### src/rtl/memory_stage.sv
// rtl/memory_stage.sv - MEM/WB pipeline latch and write-back data select
module memory_stage #(
    parameter int DATA_WIDTH = 32
) (
    input  logic                  clk,
    input  logic                  rstn,
    input  logic                  iSig_regfile_write,
    input  logic                  iSig_MemtoReg,
    input  logic [DATA_WIDTH-1:0] iread_from_ram,
    input  logic [DATA_WIDTH-1:0] ialu_result,
    output logic [DATA_WIDTH-1:0] odata2write2regfile,
    output logic                  oSig_RegfileWrite
);

    // MEM/WB latch fields; all four are captured together so the select
    // and both data words always come from the same instruction.
    logic                  regwrite_q;
    logic                  memtoreg_q;
    logic [DATA_WIDTH-1:0] ram_q;
    logic [DATA_WIDTH-1:0] alu_q;

    // Capture the memory-stage results every cycle; reset drops the in-flight instruction.
    always_ff @(posedge clk or negedge rstn) begin
        if (!rstn) begin
            regwrite_q <= 1'b0;
            memtoreg_q <= 1'b0;
            ram_q      <= '0;
            alu_q      <= '0;
        end else begin
            regwrite_q <= iSig_regfile_write;
            memtoreg_q <= iSig_MemtoReg;
            ram_q      <= iread_from_ram;
            alu_q      <= ialu_result;
        end
    end

    // Write-back value is selected purely from latched state, so no input reaches an output
    // combinationally and the unselected word never leaks through.
    always_comb begin
        odata2write2regfile = alu_q;
        if (memtoreg_q) begin
            odata2write2regfile = ram_q;
        end
        oSig_RegfileWrite = regwrite_q;
    end

endmodule

### config.mk
export PLATFORM = asap7
export DESIGN_NAME = memory_stage
export DESIGN_NICKNAME = d
export VERILOG_FILES = /design/src/rtl/memory_stage.sv
export SDC_FILE = /design/constraint.sdc
export NUM_CORES = 1
export LEC_CHECK = 0
export BUFFER_PORTS_ARGS = -buffer_cell BUFx2_ASAP7_75t_R
export CAP_MARGIN = 20
export CELL_PAD_IN_SITES_DETAIL_PLACEMENT = 1
export CELL_PAD_IN_SITES_GLOBAL_PLACEMENT = 2
export CORE_MARGIN = 1
export CORE_UTILIZATION = 30
export CORNER = WC
export CTS_CLUSTER_SIZE = 14
export DETAILED_ROUTE_END_ITERATION = 6
export PLACE_DENSITY_LB_ADDON = 0.1
export SLEW_MARGIN = 25
export SYNTH_ARGS = -nofsm -noshare
export SYNTH_HDL_FRONTEND = slang
export SYNTH_SLANG_ARGS = --single-unit
### constraint.sdc
# times in ps, capacitances in fF
create_clock -name clk -period 240 [get_ports clk]
set_clock_uncertainty 5 [all_clocks]
set_input_delay 12 -clock clk [delete_from_list [all_inputs] [get_ports clk]]
set_output_delay 12 -clock clk [all_outputs]
set_load 5 [all_outputs]
[After elaboration in Yosys (flattened, before gate mapping)]
Cells that the tools add are included.
Word-level totals
  output and inout port bits: 33
  input port bits: 68
  bits in registers: 66
Operators by class
  muxes and demuxes: 1
Operators by type and width (count)
  two-way mux 32 bit: 1

[Depth between registers and ports, before layout]
Gate-level depths: netlist (run 1).
  depth in word-level cells: 1
  gate-level depth with buffers: 4
  depth with buffers taken out: 2

[Least setup slack after synthesis (run 1)]
Ideal clock, no wire load.
  path kind: register -> output
  start point: reg memtoreg_q
  end point: out odata2write2regfile[21]
  slack: -15.4 ps
  data arrival time: 238.4 ps
  stages on the path, launching flop included: 5
  buffers on the path: 2
  required time: 223.0 ps
  cells stage by stage: DFFASRHQNx1 > BUFx12f > BUFx12f > NAND2x2 > OA21x2
Between the ends
  word-level cells in the longest chain between the ends: 1
RTL lines
  start, declared: RTL line 18  | logic memtoreg_q;
  start signal, assigned: RTL line 31  | memtoreg_q <= iSig_MemtoReg;
  two-way mux 32 bit: RTL line 41  | if (memtoreg_q) begin
  end, declared: RTL line 11  | output logic [DATA_WIDTH-1:0] odata2write2regfile,
No other way between the ends.

[Final worst setup path (run 1)]
  start point: reg memtoreg_q
  end point: out odata2write2regfile[7]
The elaborated chain is that of the path after synthesis.

==> results of run 1 <==
cell type report:
cell class / instances / share of cell area
Clock buffer: 16 / 0.0306
Tie cell: 66 / 0.0427
Tap cell: 78 / 0.0337
Multi-Input combinational cell: 64 / 0.105
Sequential cell: 66 / 0.370
Timing Repair Buffer: 320 / 0.396
Inverter: 33 / 0.0214
metal layers:
layer | part of all wire | wire length (um) | vias to the layer above | global-route usage
M1 | - | - | 1219 | -
M2 | 0.31 | 316 | 1632 | 0.120
M3 | 0.53 | 536 | 173 | 0.130
M4 | 0.086 | 86 | 66 | 0.0247
M5 | 0.063 | 63 | 0 | 0.0393
M6 | 0 | 0 | 0 | 0
M7 | 0 | 0 | - | 0
sequential cells by signal (all words and copies together), names as in the netlist:
| register | count |
|---|---|
| alu_q | 32 |
| memtoreg_q | 1 |
| ram_q | 32 |
| oSig_RegfileWrite | 1 |
layout by cell type, fill, tap and decap left out, drive strengths merged:
master     count
TIEHI         66
INV           33
BUF          336
DFFASRHQN     66
OA21          32
NAND2         32
cell families after synthesis:
| logic type | after synthesis |
|---|---|
| AOI/OAI and AO/OA | 32 |
| buffers and inverters | 40 |
| DFF | 66 |
| other | 1 |
| and+or+nand+nor | 32 |
timing repair:
item / 4_1_cts / 5_1_grt
setup endpoints to repair: 33 / 33
hold buffers: 102 / 108
endpoints found under the hold margin: 132 / 66
gates cloned: 3 / 0
setup buffers: 2 / 0
gates resized for setup: 117 / 2
pin swaps: 4 / 1
where the power goes:
| part | total, mW | internal (mW) | switching (mW) | leakage (nW) |
|---|---|---|---|---|
| clock | 0.208 | 0.124 | 0.0841 | 36.5 |
| combinational | 0.150 | 0.0854 | 0.0646 | 468 |
| sequential | 0.220 | 0.214 | 0.00612 | 165 |
synthesized netlist by cell type (all sizes together):
cell / count
OA21: 32
TIEHI: 1
INV: 33
DFFASRHQN: 66
BUF: 7
NAND2: 32
through the flow:
stage | setup TNS [ps] | utilization
floorplan | -410 | -
global placement | -1594 | 0.413
finish | -4219 | 0.603
global route | -4694 | 0.603
detailed placement | -1689 | 0.413
CTS | -4296 | 0.532
how the worst min path moves through the flow:
stage | start | endpoint | slack, ps | cells past startpoint
CTS | iread_from_ram[13] | ram_q[13] | -86 | 1
global placement | iread_from_ram[23] | ram_q[23] | 14 | 1
finish | ialu_result[26] | alu_q[26] | -32 | 3
floorplan | rstn | alu_q[0] | -21 | 0
global route | iread_from_ram[13] | ram_q[13] | -39 | 3
detailed placement | iread_from_ram[24] | ram_q[24] | 14 | 1
worst max-delay path, cell delays in order (launching register included):
cell and delay [ps]:
DFFASRHQNx1 102, BUFx6f 44, BUFx12f 35, NAND2x1 22
OA21x2 38, BUFx6f 29
==> run_results.csv, run 1 <==
group,metric,value,unit
status,status,"finished, violations left",
status,violations,"negative hold slack, negative setup slack",
clock_tree,clk_pin_slew,31,ps
routing,num_vias,3090,
routing,drtAntennaViolNets,0,
timing,period_share,1.57,
floorplan,num_rows,39,
clock_tree,clkSinkCount,66,
routing,routedWlPerCell,1.56,um
synthesis,syn_area,34.4,um2
place,io_buffers,100,
grt,grt_pass1_wl,1.28,mm
routing,wirelength,1.00,mm
cells_and_area,multi_input_area,7.12,um2
grt,grt_overflow,0,
timing,rsz0062_at_grt,"yes",
grt,grt_usage,0.0636,
critical_path,worstSetupEndpointType,"output pin",
timing,maxSlewViolCount,0,
critical_path,crit_fanout,16,
cells_and_area,diodes,0,
synthesis,yosysSeqAreaShare,0.727,
critical_path,critical_path_required,223,ps
place,placed_area,46.3,um2
clock_tree,h-tree-depth,3,
synthesis,synth_xor_xnor_area_share,0,
synthesis,ys_top_cells_by_area,"DFFASRHQNx1 (73%), OA21x2 (9.5%), NAND2x1 (6.1%)",
clock_tree,cts_tree,"done",
grt,grt_pass1_vias,2837,
place,dp.cells,412,
routing,vias_per_cell,4.81,
timing,worst_pin_slew,105,ps
synthesis,syn_inst,171,
floorplan,die_h,12.7,um
place,dp_slack,-74.8,ps
timing,whs,-31.6,ps
critical_path,crit_path_start,"memtoreg_q",
critical_path,cp.arrival,361,ps
power,peakVddDrop,0.00402,V
cells_and_area,fill_cells,867,
synthesis,yosys.area_share.adder,0,
synthesis,synth_comb_area_leader,"simple AND/OR/NAND/NOR gates",
cells_and_area,area_delta_synth_final,96.2,%
routing,drt_iter0_drc,36,
critical_path,startpoint_type,"register",
timing,fmax,2.65,GHz
clock_tree,cts_buffers,9,
floorplan,io_pins,101,
floorplan,coreArea,112,um2
synthesis,ys_ff_latch,66,
min_path,hold_path_class,"input pin to register",
floorplan,die_w,12.7,um
power,power.density,8560,nW/um2
cells_and_area,final_nets,628,
timing,hold_viol,29,
cells_and_area,ff_latch_area,25.0,um2
timing,min_period,378,ps
synthesis,synth_compound_area_frac,0.0948,
run,cap_violations,0,
place,gp_congestion,0.497,
timing,fin_ws,-138,ps
clock_tree,cts-root-buf,"BUFx4",
synthesis,yosysWarnings,1,
floorplan,dieArea,162,um2
routing,drtPass1Iterations,2,
critical_path,crit_path_end,"odata2write2regfile[7]",
place,place_hpwl,492,um
timing,max_slew_margin,0.672,
power,leakage,669,nW
synthesis,avgSynthCellArea,0.201,um2
synthesis,synth_largest_area_cell,"DFFASRHQNx1",
grt,grt_start_max_net_pins,34,
cells_and_area,drive_above_1_share,0.683,
power,power,0.578,mW
synthesis,yosys.area_share.simple,0.0948,
critical_path,critical_path_class,"register to output pin",
synthesis,yosysUniqueCellTypes,8,
synthesis,synth_top_cell_area_share,0.727,
routing,drc,0,
floorplan,floorplan.initialDensity,0.307,
cells_and_area,stdcell_count,643,
timing,setup_viol,33,
cells_and_area,stdcell_area,67.6,um2
clock_tree,clock_path_buffers,2,
(Power assumes the default switching activity.)
==> run 2: changes to the inputs <==
Settings changed: CELL_PAD_IN_SITES_DETAIL_PLACEMENT 1 to not set, CELL_PAD_IN_SITES_GLOBAL_PLACEMENT 2 to not set, CORE_UTILIZATION 30 to 38, PLACE_DENSITY set to 0.67, PLACE_DENSITY_LB_ADDON 0.1 to not set.
==> run 2 against run 1 <==
  * The run still ends with negative hold slack, negative setup slack unresolved
  * Sequential cell count is the same
  * Setup slack got worse by 25 ps
  * Fmax decreased by 6.2%
  * Non-clock buffer count is 5 higher
  * First-iteration DRC count decreased by 75%
  * Core utilization increased by 17 points
  * Critical path type unchanged
==> run_results.csv, run 2 (synthesis results as in run 1) <==
group,metric,value,unit
floorplan,dieArea,133,um2
power,power_switching,0.156,mW
timing,fin_ws,-163,ps
timing,tns,-5042,ps
critical_path,critical_path_required,223,ps
status,violations,"negative hold slack, negative setup slack",
cells_and_area,layout_commonest_cell,"BUFx2",
power,power.density,8140,nW/um2
grt,grt_pass1_wl,1.19,mm
clock_tree,cts-root-buf,"BUFx2",
timing,rsz0062_at_grt,"yes",
status,status,"finished, violations left",
critical_path,worstSetupEndpointType,"output pin",
grt,grt_overflow,0,
critical_path,startpoint_type,"register",
cells_and_area,diodes,0,
routing,drc,0,
cells_and_area,stdcell_count,638,
power,power,0.543,mW
clock_tree,clkSinkCount,66,
cells_and_area,drive_above_1_share,0.689,
clock_tree,clk_pin_slew,49,ps
critical_path,cpMostUsedCell,"BUFx6f",
critical_path,critical_path_class,"register to output pin",
cells_and_area,most-common-layout-cells,"BUFx2 (298), DFFASRHQNx1 (66), TIEHIx1 (66)",
cells_and_area,top_regs,"alu_q: 32 flops, ram_q: 32 flops",
routing,drtAntennaViolNets,0,
critical_path,slowest_delay,120,ps
timing,period_share,1.68,
cells_and_area,final_nets,633,
place,gp_congestion,0.518,
routing,num_vias,3125,
place,place_hpwl,481,um
min_path,hold_depth,3,
critical_path,crit_fanout,8,
floorplan,floorplan.initialDensity,0.397,
power,pwr-share-clk,0.325,
run,cap_violations,0,
routing,drtPass1Iterations,3,
place,placed_area,46.5,um2
timing,min_period,403,ps
timing,setup_viol,33,
timing,max_slew_margin,0.545,
cells_and_area,utilization,0.769,
grt,grt_usage,0.0724,
place,dp.cells,406,
floorplan,io_pins,101,
timing,fmax,2.48,GHz
power,combPwrFrac,0.271,
routing,vias_per_cell,4.90,
timing,maxSlewViolCount,0,
timing,whs,-41.3,ps
place,dp_slack,-68.0,ps
power,internal_power,0.386,mW
floorplan,die_h,11.5,um
power,power_frac_seq,0.404,
grt,grt_pass1_vias,2763,
power,leakage,649,nW
clock_tree,clock_path_buffers,2,
routing,routedWlPerCell,1.48,um
clock_tree,h-tree-depth,3,
cells_and_area,area_delta_synth_final,93.7,%
floorplan,die_w,11.5,um
clock_tree,cts_tree,"done",
min_path,hold_path_class,"input pin to register",
routing,drt_iter0_drc,9,
timing,worst_pin_slew,146,ps
place,io_buffers,100,
power,netSwitchingFraction,0.288,
timing,hold_viol,31,
grt,grt_start_max_net_pins,23,
routing,wirelength,945,um
floorplan,num_rows,34,
floorplan,coreArea,86.8,um2
clock_tree,cts_buffers,9,
critical_path,cp.arrival,386,ps
power,peakVddDrop,0.00315,V
cells_and_area,stdcell_area,66.7,um2
critical_path,crit_slowest_cell,"DFFASRHQNx1",
critical_path,crit_chain,"BUFx6f -> BUFx12f -> NAND2x1 -> OA21x2 -> BUFx6f",
-- run 2: cell types whose count changed in the layout (fill, tap and decap cells not counted), sizes merged --
cell  before  now
BUF      336  341
-- run 2: final timing paths --
path	start	end	slack, ps
worst min-delay path	ialu_result[26]	alu_q[26]	-41
max in group asynchronous	rstn	ram_q[28]	91
worst max-delay path	memtoreg_q	odata2write2regfile[4]	-163
min in group asynchronous	rstn	alu_q[7]	17
-- run 2: layout make-up --
type,count,area [um2]
timing repair buffer,325,26.5
sequential,66,25.0
fill,386,20.0
multi-input combinational,64,7.23
tie,66,2.89
tap,68,1.98
clock buffer,16,1.66
inverter,33,1.44
-- run 2: power by group through the flow --
| stage | combinational [mW] | clock, mW | sequential (mW) |
|---|---|---|---|
| detailed placement | 0.0837 | 0 | 0.224 |
| global placement | 0.0830 | 0 | 0.224 |
| CTS | 0.122 | 0.176 | 0.219 |
| finish | 0.147 | 0.176 | 0.219 |
| floorplan | 0.0522 | 0 | 0.224 |
| global route | 0.153 | 0.185 | 0.220 |
-- run 2: layer usage --
metal	track usage	share of wire	routed length (um)	up-vias
M1	-	-	-	1229
M2	0.113	0.27	253	1644
M3	0.158	0.58	547	174
M4	0.0323	0.075	71	78
M5	0.0522	0.077	73	0
M6	0	0	0	0
M7	0	0	0	-
-- run 2: repair_timing --
action | CTS | global route
pin swaps | 0 | 1
hold buffers | 102 | 107
cloned | 3 | 0
resized for setup | 89 | 3
endpoints found under the hold margin | 132 | 132
setup endpoints to repair | 33 | 33
setup buffers | 4 | 0
-- run 2: worst max-delay path, delay by kind of cell (launching register included) --
family | cells | cell delay [ps]
buffers and inverters | 3 | 114
AO/OA/AOI/OAI | 1 | 36
AND/OR/NAND/NOR | 1 | 20
flip-flops | 1 | 120
==> run 3: changes to the inputs <==
Settings changed: ABC_AREA set to 1, CORE_UTILIZATION 38 to 35, PLACE_DENSITY 0.67 to not set.
==> run 3 against run 2 <==
  * The run still ends with negative hold slack, negative setup slack unresolved
  * Hold slack gained 9.3 ps
  * Non-clock buffer count is 8 higher
  * Sequential share of layout area fell by 4.2 points
  * Via count grew 6.2%
  * Synthesized cell count up 38%
  * Core utilization shrank 13 points
  * Critical path depth did not move
  * Sequential power barely moved
  * Fmax up 4.1%
  * Combinational power is 15% higher
  * Final cell count up 13%
  * Synthesized area rose by 20%
  * Critical endpoint is now odata2write2regfile[19]
  * Largest cell class unchanged
  * Highest routed layer unchanged
==> run_results.csv, run 3 <==
group,metric,value,unit
status,status,"finished, violations left",
status,violations,"negative hold slack, negative setup slack",
routing,routedWlPerCell,1.29,um
cells_and_area,most-common-layout-cells,"BUFx2 (290), NAND2x2 (72), DFFASRHQNx1 (66), TIEHIx1 (66), INVx1 (65)",
cells_and_area,layout_commonest_cell,"BUFx2",
grt,grt_pass1_vias,3116,
timing,fmax,2.59,GHz
critical_path,cp.arrival,370,ps
floorplan,num_rows,40,
floorplan,die_w,12.9,um
timing,min_period,387,ps
grt,grt_pass1_wl,1.30,mm
synthesis,yosysUniqueCellTypes,8,
timing,tns,-4488,ps
timing,worst_pin_slew,118,ps
run,cap_violations,0,
cells_and_area,top_regs,"alu_q: 32 flops, ram_q: 32 flops",
timing,fin_ws,-147,ps
synthesis,synth_top_cell_area_share,0.603,
critical_path,critical_path_required,223,ps
timing,hold_viol,22,
floorplan,dieArea,166,um2
min_path,hold_path_class,"input pin to register",
cells_and_area,stdcell_area,75.0,um2
clock_tree,clkSinkCount,66,
floorplan,die_h,12.9,um
critical_path,startpoint_type,"register",
routing,wirelength,933,um
place,io_buffers,100,
synthesis,ys_top_cells_by_count,"DFFASRHQNx1 (66), INVx1 (65), NAND2x2 (60), NAND2x1 (36), BUFx12f (4)",
grt,grt_overflow,0,
clock_tree,cts_buffers,9,
critical_path,crit_fanout,8,
power,power.density,7710,nW/um2
cells_and_area,final_nets,707,
synthesis,yosysSeqAreaShare,0.603,
place,placed_area,53.4,um2
clock_tree,h-tree-depth,3,
cells_and_area,diodes,0,
critical_path,crit_path_end,"odata2write2regfile[19]",
power,peakVddDrop,0.00416,V
routing,drt_iter0_drc,80,
grt,grt_start_max_net_pins,28,
grt,grt_usage,0.0626,
clock_tree,clock_path_buffers,2,
routing,drc,0,
critical_path,critical_path_class,"register to output pin",
cells_and_area,drive_above_1_share,0.657,
synthesis,syn_inst,236,
synthesis,synthFlopType,"DFFASRHQNx1",
power,leakage,719,nW
timing,setup_viol,33,
critical_path,crit_path_start,"memtoreg_q",
routing,drtPass1Iterations,3,
cells_and_area,stdcell_count,724,
floorplan,io_pins,101,
clock_tree,clk_pin_slew,33,ps
synthesis,syn_area,41.5,um2
synthesis,synthMostInstantiatedCell,"DFFASRHQNx1",
place,gp_congestion,0.502,
routing,vias_per_cell,4.59,
clock_tree,cts_tree,"done",
routing,drtAntennaViolNets,0,
synthesis,synth_largest_area_cell,"DFFASRHQNx1",
timing,period_share,1.61,
floorplan,floorplan.initialDensity,0.354,
synthesis,synth-async-reset-ratio,1.00,
cells_and_area,fill_cells,573,
clock_tree,cts-root-buf,"BUFx4",
synthesis,avgSynthCellArea,0.176,um2
place,dp.cells,482,
floorplan,coreArea,117,um2
critical_path,worstSetupEndpointType,"output pin",
timing,rsz0062_at_grt,"yes",
timing,maxSlewViolCount,0,
cells_and_area,area_delta_synth_final,80.8,%
timing,max_slew_margin,0.631,
synthesis,ys_ff_latch,66,
timing,whs,-32.0,ps
synthesis,ys_top_cells_by_area,"DFFASRHQNx1 (60%), NAND2x2 (21%), NAND2x1 (7.6%)",
place,place_hpwl,539,um
clock_tree,cts_setup_buffers,0,
synthesis,yosysWarnings,1,
routing,num_vias,3320,
## run 3: cell type report
cell class,instances,area [um2],area share
Multi-Input combinational cell,96,12.6,0.168
Timing Repair Buffer,333,26.8,0.357
Inverter,66,3.28,0.0437
Clock buffer,13,1.65,0.0220
Tie cell,66,2.89,0.0385
Clock inverter,3,0.233,0.00311
Timing Repair inverter,1,0.219,0.00292
Sequential cell,66,25.0,0.334
Tap cell,80,2.33,0.0311
## run 3: report_power, final
group | internal, mW | switching, mW | leakage, nW
logic | 0.0861 | 0.0826 | 521
clock network | 0.103 | 0.0880 | 32.5
registers | 0.214 | 0.00380 | 165
total | 0.403 | 0.174 | 719
## run 3: timing repair
action	4_1_cts	5_1_grt
pin swaps	1	1
hold endpoints to repair	132	132
hold buffers	102	122
cloned	2	0
resized for setup	86	22
endpoints found under the setup margin	33	33
## run 3: critical path, stage by stage, from the launching register on
cell and delay [ps]:
DFFASRHQNx1 103, BUFx10 59, BUFx4f 38, NAND2x1 26, NAND2x2 15, BUFx3 35
## run 3: how the worst min path moves through the flow
stage                  startpoint         to  slack [ps]  depth (start not counted)
2_1_floorplan                rstn   alu_q[0]         -21                          0
3_3_place_gp   iread_from_ram[25]  ram_q[25]          14                          1
3_5_place_dp   iread_from_ram[11]  ram_q[11]          14                          1
4_1_cts            ialu_result[2]   alu_q[2]         -87                          1
5_1_grt        iread_from_ram[29]  ram_q[29]         -40                          3
6_report          ialu_result[29]  alu_q[29]         -32                          3
## run 3: routing by layer
layer | global-route usage | wire, um | vias to the layer above
M5 | 0.0405 | 68 | 0
M4 | 0.0208 | 61 | 74
M1 | - | - | 1377
M3 | 0.138 | 529 | 157
M6 | 0 | 0 | 0
M2 | 0.106 | 274 | 1712
M7 | 0 | 0 | -
## run 3: kinds of logic (layout without fill, tap and decap cells)
group | after synthesis | after routing | share of synthesized area
flops | 66 | 66 | 0.603
other cells | 1 | 66 | 0.00105
buf+inv | 73 | 416 | 0.109
simple gates | 96 | 96 | 0.287
## run 3: through the flow
step            util  setup WS [ps]  power (mW)  hold slack, ps
6_report       0.640           -147       0.578           -32.0
5_1_grt        0.640           -163       0.600           -39.5
2_1_floorplan      -          -9.42       0.294           -21.2
3_5_place_dp   0.455          -58.8       0.326            13.9
3_3_place_gp   0.455          -56.2       0.325            13.8
4_1_cts        0.556           -151       0.551           -87.0
